==> config.mk <==
export PLATFORM = asap7
export DESIGN_NAME = fact_bcd_conv
export DESIGN_NICKNAME = d
export VERILOG_FILES = /design/src/rtl/fact_bcd_conv.sv
export SDC_FILE = /design/constraint.sdc
export NUM_CORES = 1
export LEC_CHECK = 0
export ABC_AREA = 1
export ABC_CLOCK_PERIOD_IN_PS = 330
export BUFFER_PORTS_ARGS = -buffer_cell BUFx2_ASAP7_75t_R
export CAP_MARGIN = 25
export CORE_MARGIN = 2.5
export CORE_UTILIZATION = 64
export CORNER = BC
export CTS_CLUSTER_SIZE = 40
export DETAILED_ROUTE_END_ITERATION = 12
export PLACE_DENSITY_LB_ADDON = 0.12
export SYNTH_ARGS = -nofsm -noshare
export SYNTH_HDL_FRONTEND = slang
export SYNTH_SLANG_ARGS = --single-unit
==> constraint.sdc <==
# times in ps, capacitances in fF
create_clock -name clk -period 330 [get_ports clk]
set_input_delay 49.5 -clock clk [delete_from_list [all_inputs] [get_ports clk]]
set_output_delay 49.5 -clock clk [all_outputs]
set_load 0.5 [all_outputs]
==> src/rtl/fact_bcd_conv.sv <==
// Result formatter for the factorial accelerator: converts each newly completed
// binary result to packed BCD with a one-bit-per-cycle double-dabble engine.
module fact_bcd_conv #(
  parameter int WIDTH  = 32,
  parameter int DIGITS = 10
) (
  input  logic                  clk,
  input  logic                  reset,
  input  logic                  done_in,
  input  logic [WIDTH-1:0]      result_in,
  output logic [4*DIGITS-1:0]   bcd,
  output logic                  bcd_valid,
  output logic                  busy,
  output logic [3:0]            digit_count
);

  localparam int BCD_W = 4 * DIGITS;
  localparam int CNT_W = $clog2(WIDTH + 1);

  typedef enum logic [1:0] {
    IDLE   = 2'd0,
    SHIFT  = 2'd1,
    FINISH = 2'd2
  } state_t;

  state_t             state;
  logic               done_d;
  logic [WIDTH-1:0]   bin_sr;
  logic [BCD_W-1:0]   scratch;
  logic [CNT_W-1:0]   cnt;
  logic               req;
  logic [BCD_W-1:0]   scratch_adj;
  logic [BCD_W+WIDTH-1:0] shifted;

  // Pre-shift correction: digits of 5 or more get +3 so they carry correctly
  // into the next digit once doubled; 4-bit add, no inter-digit carry.
  function automatic logic [BCD_W-1:0] dabble_adjust(input logic [BCD_W-1:0] s);
    logic [BCD_W-1:0] r;
    logic [3:0]       d;
    r = s;
    for (int i = 0; i < DIGITS; i++) begin
      d = s[4*i +: 4];
      if (d >= 4'd5) r[4*i +: 4] = d + 4'd3;
    end
    return r;
  endfunction

  // Highest nonzero digit position plus one; an all-zero value still shows one digit.
  function automatic logic [3:0] count_digits(input logic [BCD_W-1:0] b);
    logic [3:0] n;
    n = 4'd1;
    for (int i = 0; i < DIGITS; i++) begin
      if (b[4*i +: 4] != 4'd0) n = 4'(i + 1);
    end
    return n;
  endfunction

  assign req         = done_in & ~done_d;
  assign scratch_adj = dabble_adjust(scratch);
  assign shifted     = {scratch_adj, bin_sr} << 1;

  always_ff @(posedge clk or negedge reset) begin
    if (!reset) begin
      state       <= IDLE;
      done_d      <= 1'b0;
      bin_sr      <= '0;
      scratch     <= '0;
      cnt         <= '0;
      bcd         <= '0;
      bcd_valid   <= 1'b0;
      busy        <= 1'b0;
      digit_count <= 4'd0;
    end else begin
      done_d <= done_in;
      case (state)
        IDLE: begin
          if (req) begin
            bin_sr    <= result_in;
            scratch   <= '0;
            cnt       <= '0;
            busy      <= 1'b1;
            bcd_valid <= 1'b0;
            state     <= SHIFT;
          end
        end
        SHIFT: begin
          scratch <= shifted[BCD_W+WIDTH-1:WIDTH];
          bin_sr  <= shifted[WIDTH-1:0];
          cnt     <= cnt + CNT_W'(1);
          if (cnt == CNT_W'(WIDTH - 1)) state <= FINISH;
        end
        FINISH: begin
          bcd         <= scratch;
          digit_count <= count_digits(scratch);
          bcd_valid   <= 1'b1;
          busy        <= 1'b0;
          state       <= IDLE;
        end
        default: begin
          busy  <= 1'b0;
          state <= IDLE;
        end
      endcase
    end
  end

endmodule

# Word level (Yosys, flattened, before mapping)
# Cells that the tools add are included.
[op_classes]
magnitude_cmp = 10
n_reduce_logical = 16
muxes = 32
eq_ne = 5
n_addsub = 11
bitwise = 3
[ops]
columns = ["cell", "count"]
rows = [
  ["one-hot mux 40 bit (2 select lines)", 1],
  ["2-to-1 mux 4 bit", 17],
  ["one-hot mux 32 bit (2 select lines)", 1],
  [">= comparator 4 x 3 -> 1 bit, second input constant", 10],
  ["2-to-1 mux 40 bit", 1],
  ["adder 4 x 2 -> 4 bit, second input constant", 9],
  ["nonzero test 4 bit", 9],
  ["2-to-1 mux 32 bit", 1],
  ["one-hot mux 6 bit (2 select lines)", 1],
  ["AND reduction 2 bit", 4],
  ["adder 6 x 1 -> 6 bit, second input constant", 1],
  ["equality test 6 x 5 -> 1 bit, second input constant", 1],
  ["2-to-1 mux 2 bit", 3],
  ["2-to-1 mux 6 bit", 1],
  ["inequality test 2 bit, second input constant", 2],
  ["one-hot mux 1 bit (2 select lines)", 2],
  ["one-hot mux 2 bit (2 select lines)", 1],
  ["nonzero test 2 bit", 2],
  ["adder 3 x 2 -> 3 bit, second input constant", 1],
  ["2-to-1 mux 3 bit", 1],
  ["equality test 2 x 1 -> 1 bit, second input constant", 1],
  ["equality test 2 bit, second input constant", 1],
  ["zero test 2 bit", 1],
  ["2-to-1 mux 1 bit", 2],
  ["other kinds (2)", 3],
]
[word_totals]
in_bits = 35
output_inout_bits = 46
ff_bits = 127
word_cells = 86

# Logic depth before layout (Yosys ltp)
# Gate-level depths: netlist (run 1).
[logic_depth]
depth_word = 10
mapped_depth = 8
ltp_nobuf = 8

# Least setup slack after synthesis (run 1)
# Ideal clock, no wire load.
[synth_path]
kind = "flip-flop to flip-flop"
start = "register state[0]"
end = "register bin_sr[22]"
synth_period_minus_slack_ps = 166.9
slack_ps = 163.1
setup_time_ps = 14.8
t_arrival_ps = 152.1
path_stages_with_launch = 6
path_buffers = 2
cell_sequence = "DFFASRHQNx1 -> INVx3 -> OA21x2 -> BUFx3 -> BUFx2 -> AO21x1"
[synth_via]
elab_chain_len = 3
word_cells_on_any_way = 6
[synth_lines]
columns = ["item", "line", "source"]
rows = [
  ["from (decl)", "26", "state_t state;"],
  ["from (signal assigned)", "64", "state <= IDLE;"],
  ["from (signal assigned)", "83", "state <= SHIFT;"],
  ["from (signal assigned)", "90", "if (cnt == CNT_W'(WIDTH - 1)) state <= FINISH;"],
  ["equality test 2 x 1 -> 1 bit / zero test 2 bit (equally long branches)", "75", "case (state)"],
  ["nonzero test 2 bit (no source line) / inequality test 2 bit (equally long branches)", "--", ""],
  ["AND reduction 2 bit (no source line)", "--", ""],
  ["to (signal assigned)", "78", "bin_sr <= result_in;"],
  ["to (signal assigned)", "88", "bin_sr <= shifted[WIDTH-1:0];"],
  ["to (decl)", "28", "logic [WIDTH-1:0] bin_sr;"],
]
# Parallel ways exist; a longest one is shown, timed or not.
# A chain may end at the register's enable or synchronous reset.

# Worst setup path after layout (run 1)
[layout_path]
start = "register state[1]"
end = "register bin_sr[7]"
# The elaborated chain is that of the path after synthesis.

==> results of run 1 <==
Yosys cell counts:
| master | instances | area (sq um) |
|---|---|---|
| AO21x1 | 114 | 9.973 |
| NOR2x1 | 73 | 6.386 |
| OAI22x1 | 1 | 0.1458 |
| NAND3x1 | 1 | 0.1604 |
| XNOR2x2 | 1 | 0.1604 |
| INVx1 | 111 | 4.855 |
| BUFx6f | 6 | 0.8748 |
| AO22x1 | 1 | 0.1312 |
| AND4x1 | 2 | 0.2041 |
| NOR2x2 | 2 | 0.2916 |
| OAI21x1 | 17 | 1.983 |
| OR3x1 | 1 | 0.08748 |
| OA21x2 | 34 | 3.470 |
| BUFx3 | 5 | 0.4374 |
| OA211x2 | 2 | 0.2333 |
| NAND2x1 | 63 | 5.511 |
| TIEHIx1 | 1 | 0.04374 |
| XOR2x2 | 11 | 1.764 |
| AND3x1 | 10 | 0.8748 |
| INVx3 | 3 | 0.2187 |
| OR2x2 | 2 | 0.1750 |
| OR4x1 | 1 | 0.1021 |
| DFFASRHQNx1 | 127 | 48.14 |
| AO32x1 | 32 | 3.732 |
| AOI22x1 | 1 | 0.1458 |
| AND2x2 | 14 | 1.225 |
| AOI21x1 | 6 | 0.6998 |
| BUFx2 | 20 | 1.458 |
| INVx2 | 1 | 0.05832 |
cell type report:
cell class	count	area, sq um	share of cell area, %
sequential	127	48.14	43.34
tie	127	5.555	5.001
clock inverter	7	0.5686	0.5119
inverter	115	5.132	4.621
multi-input combinational	389	37.46	33.72
clock buffer	25	4.782	4.306
timing repair buffer	90	6.867	6.183
tap	88	2.566	2.310
cell families (layout without fill, tap and decap cells):
logic type,count (synthesis),after routing
AOI/OAI and AO/OA,208,208
xor gates and xnor gates,12,12
buffers and inverters,146,237
DFF,127,127
other,1,127
and+or+nand+nor,169,169
critical path: stages, from the launching register on:
cell and delay, ps:
DFFASRHQNx1 62, INVx3 15, NOR2x2 40, BUFx6f 40, NAND2x1 19, OA21x2 18, AO21x1 13
path summary, 6_finish.rpt:
| kind | start | endpoint | slack, ps | depth (start not counted) |
|---|---|---|---|---|
| setup / recovery | state[1]$_DFFE_PN0P_ | bin_sr[7]$_DFFE_PN0P_ | 82 | 6 |
| hold / removal | reset | bcd[13]$_DFFE_PN0P_ | 2 | 1 |
| setup reg to reg | state[1]$_DFFE_PN0P_ | bin_sr[7]$_DFFE_PN0P_ | 82 | 6 |
| hold reg to reg | bcd_valid$_DFFE_PN0P_ | bcd_valid$_DFFE_PN0P_ | 40 | 1 |
| max in group asynchronous | reset | cnt[4]$_DFFE_PN0P_ | 240 | 2 |
| min in group clk | result_in[0] | bin_sr[0]$_DFFE_PN0P_ | 4 | 2 |
power by group:
group,internal (mW),switching [mW]
combinational,0.584,0.560
clock,0.409,0.243
sequential,0.780,0.182
total,1.77,0.985
flip-flops by register name, indices dropped and copies added, names as in the netlist:
name         count
bin_sr          32
state            2
busy             1
bcd_valid        1
bcd             40
done_d           1
scratch         40
cnt              6
digit_count      4
metal layers:
metal	share of wire, %	vias to the layer above	track usage, %
M7	0	-	0
M2	33	3529	17.53
M1	-	2429	-
M3	49	520	15.92
M5	4.6	0	2.850
M4	13	78	2.958
M6	0	0	0
==> impl_results.md, run 1 <==
* Status: complete, no violations
* DR WL M3 at about 920 um
* GR Overflow Total at 0
* Area delta synth->final at 18.73%
* # diodes at 0
* Post-synthesis cell area at a little over 90 sq um
* Die width at 17.09 um
* Core Util, Final at 77.64%
* # fillers at between 700 and 800
* M4 wire length at around 250 um
* Fmax at 4029 MHz
* Largest net degree at the start of global routing at 53
* Die height at about 17 um
* Clock Skew at 4.193 ps
* Worst Slack Setup Final at 81.81 ps
* CP required at ~380 ps
* # IOs at 81
* #FFs+latches synth at 127
* Final max-slew violation count at 0
* Post-route cell area at 111.1 sq um
* DP Worst Slack at approximately 97 ps
* Share of cells above drive strength 1 at 21.82%
* Post_cts resized at 0
* Total Wirelength at 1880 um
* Layout Cells excl Fill at about 970
* Placed instance area at around 110 sq um
* Final-report hold violation count at 0
* Hold/Removal Path Class: in2async
* CTS tree: done
* Compound-Gate Fraction of Synth Area at 21.93%
* Final Cycle Share at 75.21%
* Crit path kind: reg2reg
* Post-synth cell types at 29
* Gp weighted congestion at around 0.53
* Sequential area share after synthesis at between 50% and 60%
* Pwr/cell area at between 20000 and 25000 mW/mm^2
* DRT Pass-1 Iters at 4
* Vias in the first global route at between 6000 and 7000
* Peak supply drop at 6.588 mV
* PortBufs at 80
* Synth Warn # at 1
* Setup crit start kind: register
* Adder-Cell Fraction of Synth Area at 0%
* Worst Path Arrival at between 200 and 300 ps
* Gr usage total at 8.035%
* Total design power at about 2.8 mW
* CORE AREA at roughly 140 sq um
* TritonCTS buffer count at 17
* RSZ-0062 raised after global routing: no
* TNS Setup at 0 ps
* Root Buffer Master: BUFx4
* CTS sink cnt at between 100 and 150
* Final ANT Viol Nets at 0
* Mapped Cells at 663
* Leak at just over 50 nW
* Largest family of logic cells by synthesized area: compound AO/OA/AOI/OAI gates
* Most frequent cells in the layout: DFFASRHQNx1, TIEHIx1, AO21x1
* Row cnt at 44
* H-tree levels at 4
* Final net count at about 900
* Dpl cells at between 900 and 1000
* Clk buf depth at 2
* Reg clk slew, reported paths at about 11 ps
* CP max FO at 50
* Slew HR at about two thirds
* Worst Max-Slew Pin Slew at ~110 ps
* Setup Fix Bufs, Post-CTS at 0
* Setup violators final at 0
* DRC viols at 0
* Full die area at approximately 300 sq um
* Placed wire-length estimate at 1320 um
* DR iter-0 viols at between 150 and 200
* Minimum clock period at between 200 and 250 ps
* CP endpoint kind: register
* Latest clock arrival within the worst-skew pair at between 60 and 70 ps
* Hold WS at 1.692 ps
* Hold-fix buffers at CTS at 1
* First-pass GRT wire length at a little over 3000 um
* Maxcap violations at 0
* XOR/XNOR Fraction of Synth Area at 2.057%
* DR vias/cell at 6.773
* Simple-Gate Fraction of Synth Area at around 16%
* Effective utilization at floorplan at approximately two thirds
* Via Count at roughly 6600
* Average wire per standard cell at 1.942 um
* Syn Area/Cell at approximately 0.14 sq um
* WL M2 at 619 um
No activity file was read; power rests on OpenSTA's default activity.
==> run 2: changes to the inputs <==
Settings changed: ABC_CLOCK_PERIOD_IN_PS 330 to 230, CORE_UTILIZATION 64 to 59.
Clock period 330 ps to 230 ps, I/O delays scaled along.
==> impl_results.md, run 2 (synthesis results as in run 1) <==
* Status: complete, but fails checks
* Failing checks: setup timing
* CTS tree: done
* DRC viols at 0
* Effective utilization at floorplan at slightly above 60%
* Worst Path Arrival at roughly 280 ps
* M2 Use GR at 16.17%
* CORE AREA at 152.2 sq um
* PortBufs at 80
* Minimum clock period at between 200 and 250 ps
* Total Wirelength at between 1500 and 2000 um
* Hold WS at around 4.6 ps
* Row cnt at 45
* Gp weighted congestion at around 0.55
* Vias in the first global route at 6147
* Fmax at between 4000 and 5000 MHz
* Reg clk slew, reported paths at about 11 ps
* Most frequent cells in the layout: DFFASRHQNx1, TIEHIx1, BUFx2
* Setup violators final at 1
* CTS sink cnt at 127
* CP endpoint kind: register
* TritonCTS buffer count at 17
* M4 Use GR at roughly 2.5%
* Clk buf depth at 2
* Final-report hold violation count at 0
* Die width at around 18 um
* Crit path kind: reg2reg
* Share of cells above drive strength 1 at between 20 and 30%
* Cell family with most CP delay: compound AO/OA/AOI/OAI gates
* Via Count at between 6000 and 7000
* Latest clock arrival within the worst-skew pair at ~61 ps
* # IOs at 81
* M3 Track Usage GR at around 15%
* Busiest grt layer: M2
* Buffers & Inverters on Critical Path at 2
* Top flop regs: bcd (40), scratch (40), bin_sr (32)
* H-tree levels at 4
* TNS Setup at -0.1877 ps
* Gr usage total at under 10%
* Largest net degree at the start of global routing at ~60
* Setup crit start kind: register
* First-pass GRT wire length at 3017 um
* Crit path largest cell delay at 59 ps
* DR vias/cell at 6.612
* Worst Slack Setup Final at -0.1877 ps
* Clock Skew at roughly 3.5 ps
* Area delta synth->final at 22.91%
* Root Buffer Master: BUFx4
* CP max FO at 60
* GR Overflow Total at 0
* CP required at ~280 ps
* Worst Max-Slew Pin Slew at 104.7 ps
* Peak supply drop at between 9 and 10 mV
* Final ANT Viol Nets at 0
* DRT Pass-1 Iters at 4
* Pwr/cell area at 35200 mW/mm^2
* Hold/Removal Path Class: in2async
* Final max-slew violation count at 0
* Slew HR at roughly two thirds
* CP max stage cell: DFFASRHQNx1
* DR iter-0 viols at 150
* Maxcap violations at 0
* Die height at 17.59 um
* Post_cts resized at 0
* Core Util, Final at around 76%
* Final Cycle Share at 100.1%
* Placed wire-length estimate at roughly 1300 um
* CP Cell Sequence: INVx3, OA21x2, BUFx24, OA211x2, AOI21x1
* RSZ-0062 raised after global routing: no
* # diodes at 0
* Final net count at around 940
* Full die area at 309.4 sq um
* Total design power at 4.047 mW
* Average wire per standard cell at approximately 1.9 um
* Leak at between 50 and 60 nW
[run 2: cell types whose count changed in the layout (fill, tap and decap cells not counted), sizes merged]
| cell | previous run | this run |
|---|---|---|
| INV | 122 | 116 |
| BUF | 115 | 160 |
[run 2: final cells by class]
cell class / count / area, sq um
Multi-Input combinational cell: 389 / 37.46
Clock buffer: 30 / 5.686
Tie cell: 127 / 5.555
Inverter: 115 / 5.132
Fill cell: 789 / 37.24
Timing Repair Buffer: 130 / 10.31
Tap cell: 90 / 2.624
Sequential cell: 127 / 48.14
Clock inverter: 1 / 0.07290
[run 2: power breakdown]
| part | switching, mW | total, mW | internal (mW) |
|---|---|---|---|
| clock | 0.325 | 1.00 | 0.680 |
| combinational | 0.808 | 1.67 | 0.858 |
| sequential | 0.256 | 1.38 | 1.12 |
| total | 1.39 | 4.05 | 2.66 |
[run 2: tightest hold or removal path: stages]
cell and delay [ps]:
BUFx2 10, BUFx2 12, BUFx3 28
[run 2: final timing paths]
| kind | start | end | slack, ps | depth (start not counted) |
|---|---|---|---|---|
| max | state[0]$_DFFE_PN0P_ | bin_sr[30]$_DFFE_PN0P_ | -0.2 | 5 |
| min | reset | bin_sr[4]$_DFFE_PN0P_ | 5 | 3 |
| max reg2reg | state[0]$_DFFE_PN0P_ | bin_sr[30]$_DFFE_PN0P_ | -0.2 | 5 |
| min reg2reg | bcd_valid$_DFFE_PN0P_ | bcd_valid$_DFFE_PN0P_ | 40 | 1 |
| max in group asynchronous | reset | bcd[23]$_DFFE_PN0P_ | 164 | 4 |
| min in group clk | result_in[31] | bin_sr[31]$_DFFE_PN0P_ | 6 | 3 |
[run 2: routing by layer]
metal  wire [um]  vias up
M1             -     2508
M2           653     3644
M3           961      450
M4           208       70
M5            80        0
M6             0        0
M7             0        -
[run 2: metrics by stage]
stage | instances | setup WS (ps) | cell area [sq um]
finish | 1009 | -0.1877 | 115.0
global route | 1009 | 8.945 | 115.0
CTS | 1005 | 24.22 | 114.7
detailed placement | 940 | 26.75 | 106.4
global placement | 940 | 31.22 | 106.4
floorplan | 789 | 63.11 | 99.06
[run 2: timing repair]
item,4_1_cts,5_1_grt
endpoints found under the hold margin,65,4
setup endpoints to repair,0,0
setup buffers,0,0
hold buffers,34,4
==> run 3: changes to the inputs <==
Settings changed: ABC_AREA 1 to 0.
==> impl_results.md, run 3 <==
* Top flop regs: bcd (40), scratch (40), bin_sr (32)
* Full die area at around 320 sq um
* Hold Path End: bin_sr[7]$_DFFE_PN0P_
* Share of the synthesized area in the top cell type at 49.48%
* Leak at about 56 nW
* Minimum clock period at around 210 ps
* Final ANT Viol Nets at 0
* CP max FO at 42
* Average wire per standard cell at ~2 um
* Clk buf depth at 2
* Reg clk slew, reported paths at roughly 11 ps
* Setup violators final at 0
* Async set-or-reset flop fraction in the synthesized netlist at between 90% and 100%
* Hold WS at 1.657 ps
* Gr usage total at about 7.6%
* Root Buffer Master: BUFx4
* Area leader, netlist: DFFASRHQNx1
* GR Overflow Total at 0
* Sequential area share after synthesis at about half
* Most frequent cells in the layout: DFFASRHQNx1, TIEHIx1, BUFx2
* Worst reg2reg path depth at 5
* Post-synthesis cell area at roughly 100 sq um
* Crit path kind: reg2reg
* DRT Pass-1 Iters at 4
* CORE AREA at approximately 160 sq um
* H-tree levels at 4
* Placed wire-length estimate at about 1400 um
* Share of cells above drive strength 1 at a little under a third
* Effective utilization at floorplan at between 60% and 70%
* Worst Max-Slew Pin Slew at ~110 ps
* Vias in the first global route at roughly 6300
* Final max-slew violation count at 0
* Post-synth cell types at 33
* Layout Cells excl Fill at between 1000 and 1500
* Area delta synth->final at 20.01%
* # fillers at just over 800
* #FFs+latches synth at 127
* Final Cycle Share at ~93%
* Pwr/cell area at around 43000 mW/mm^2
* TritonCTS buffer count at 17
* Fmax at 4654 MHz
* CP endpoint kind: register
* Synth Warn # at 1
* Hold/Removal Path Class: in2reg
* Post-route cell area at about 120 sq um
* Dpl cells at approximately 940
* Final net count at roughly 930
* Row cnt at between 40 and 50
* DR iter-0 viols at ~340
* DR vias/cell at 7.133
* PortBufs at 80
* Mapped Cells at roughly 680
* Status: complete, no violations
* Worst r2r src: state[0]$_DFFE_PN0P_
* Latest clock arrival within the worst-skew pair at roughly 62 ps
* Crit Reg-Reg Endpoint: bcd[6]$_DFFE_PN0P_
* CTS sink cnt at between 100 and 150
* Maxcap violations at 0
* RSZ-0062 raised after global routing: no
* Worst Path Arrival at ~260 ps
* Final-report hold violation count at 0
* Placed instance area at approximately 110 sq um
* CP required at around 280 ps
* # diodes at 0
* Die height at approximately 18 um
* Slew HR at 66.03%
* First-pass GRT wire length at approximately 3200 um
* Top post-synthesis cells by area: DFFASRHQNx1, OA21x2, OA211x2
* Die width at ~18 um
* Ys flop type: DFFASRHQNx1
* Largest net degree at the start of global routing at 43
* TNS Setup at 0 ps
* Peak supply drop at between 10 and 15 mV
* Hold path cells at 4
* Setup Fix Bufs, Post-CTS at 0
* Reg2reg setup slack at ~15 ps
* Most frequent cell after synthesis: DFFASRHQNx1
* Total design power at 4.991 mW
* CTS tree: done
* DRC viols at 0
* Via Count at approximately 7000
* Hold path startpoint: result_in[7]
* Total Wirelength at 2009 um
* Syn Area/Cell at between 0.1 and 0.15 sq um
* Setup crit start kind: register
* Synth top cells by count: DFFASRHQNx1, INVx1, OA21x2
* Gp weighted congestion at approximately 0.54
* # IOs at approximately 80
* Clock Skew at between 3 and 4 ps
run 3: critical path, stage by stage, from the launching register on:
cell         delay, ps
DFFASRHQNx1         49
BUFx3               32
AND2x2              25
BUFx6f              18
NAND2x1             24
OA21x2              19
run 3: timing repair:
item                      4_1_cts  5_1_grt
gates resized for setup         0        0
hold buffers                   30        4
hold endpoints to repair       61        4
run 3: cell type report:
| cell class | count | area (sq um) | share of cell area, % |
|---|---|---|---|
| inverter | 112 | 4.928 | 4.221 |
| sequential | 127 | 48.14 | 41.23 |
| tie | 127 | 5.555 | 4.758 |
| multi-input combinational | 378 | 39.42 | 33.77 |
| timing repair buffer | 135 | 10.40 | 8.904 |
| clock buffer | 29 | 5.482 | 4.695 |
| tap | 92 | 2.683 | 2.298 |
| clock inverter | 2 | 0.1458 | 0.1249 |
run 3: metrics by stage:
stage	setup slack (ps)	utilization (%)
6_report	15.13	73.45
5_1_grt	18.67	73.45
4_1_cts	27.05	73.27
3_5_place_dp	30.69	68.35
3_3_place_gp	32.88	68.35
2_1_floorplan	63.92	-
run 3: power breakdown:
| part | switching, mW | internal, mW |
|---|---|---|
| clock network | 0.328 | 0.651 |
| logic | 1.03 | 1.24 |
| registers | 0.441 | 1.30 |
run 3: kinds of logic (layout without fill, tap and decap cells):
group / Yosys count / count (layout) / synth area share, %
AOI/OAI and AO/OA: 225 / 225 / 25.73
buffers and inverters: 173 / 278 / 9.966
and+or+nand+nor: 144 / 144 / 13.29
DFF: 127 / 127 / 49.48
xor gates and xnor gates: 9 / 9 / 1.484
other: 1 / 127 / 0.04496
run 3: worst max path at each step:
| stage | startpoint | end | slack, ps | depth (start not counted) |
|---|---|---|---|---|
| 2_1_floorplan | state[0]$_DFFE_PN0P_ | bin_sr[4]$_DFFE_PN0P_ | 64 | 5 |
| 3_3_place_gp | state[1]$_DFFE_PN0P_ | bin_sr[7]$_DFFE_PN0P_ | 33 | 5 |
| 3_5_place_dp | state[1]$_DFFE_PN0P_ | bin_sr[7]$_DFFE_PN0P_ | 31 | 5 |
| 4_1_cts | state[1]$_DFFE_PN0P_ | bin_sr[8]$_DFFE_PN0P_ | 27 | 5 |
| 5_1_grt | state[1]$_DFFE_PN0P_ | bin_sr[8]$_DFFE_PN0P_ | 19 | 5 |
| 6_report | state[0]$_DFFE_PN0P_ | bcd[6]$_DFFE_PN0P_ | 15 | 5 |
run 3: layer usage:
metal | part of all wire [%] | vias to the layer above | routed length [um] | GRT usage (%)
M1 | - | 2608 | - | -
M2 | 33 | 3905 | 670 | 16.98
M3 | 51 | 557 | 1015 | 14.85
M4 | 14 | 77 | 274 | 3.113
M5 | 2.4 | 0 | 48 | 2.013
M6 | 0 | 0 | 0 | 0
M7 | 0 | - | 0 | 0
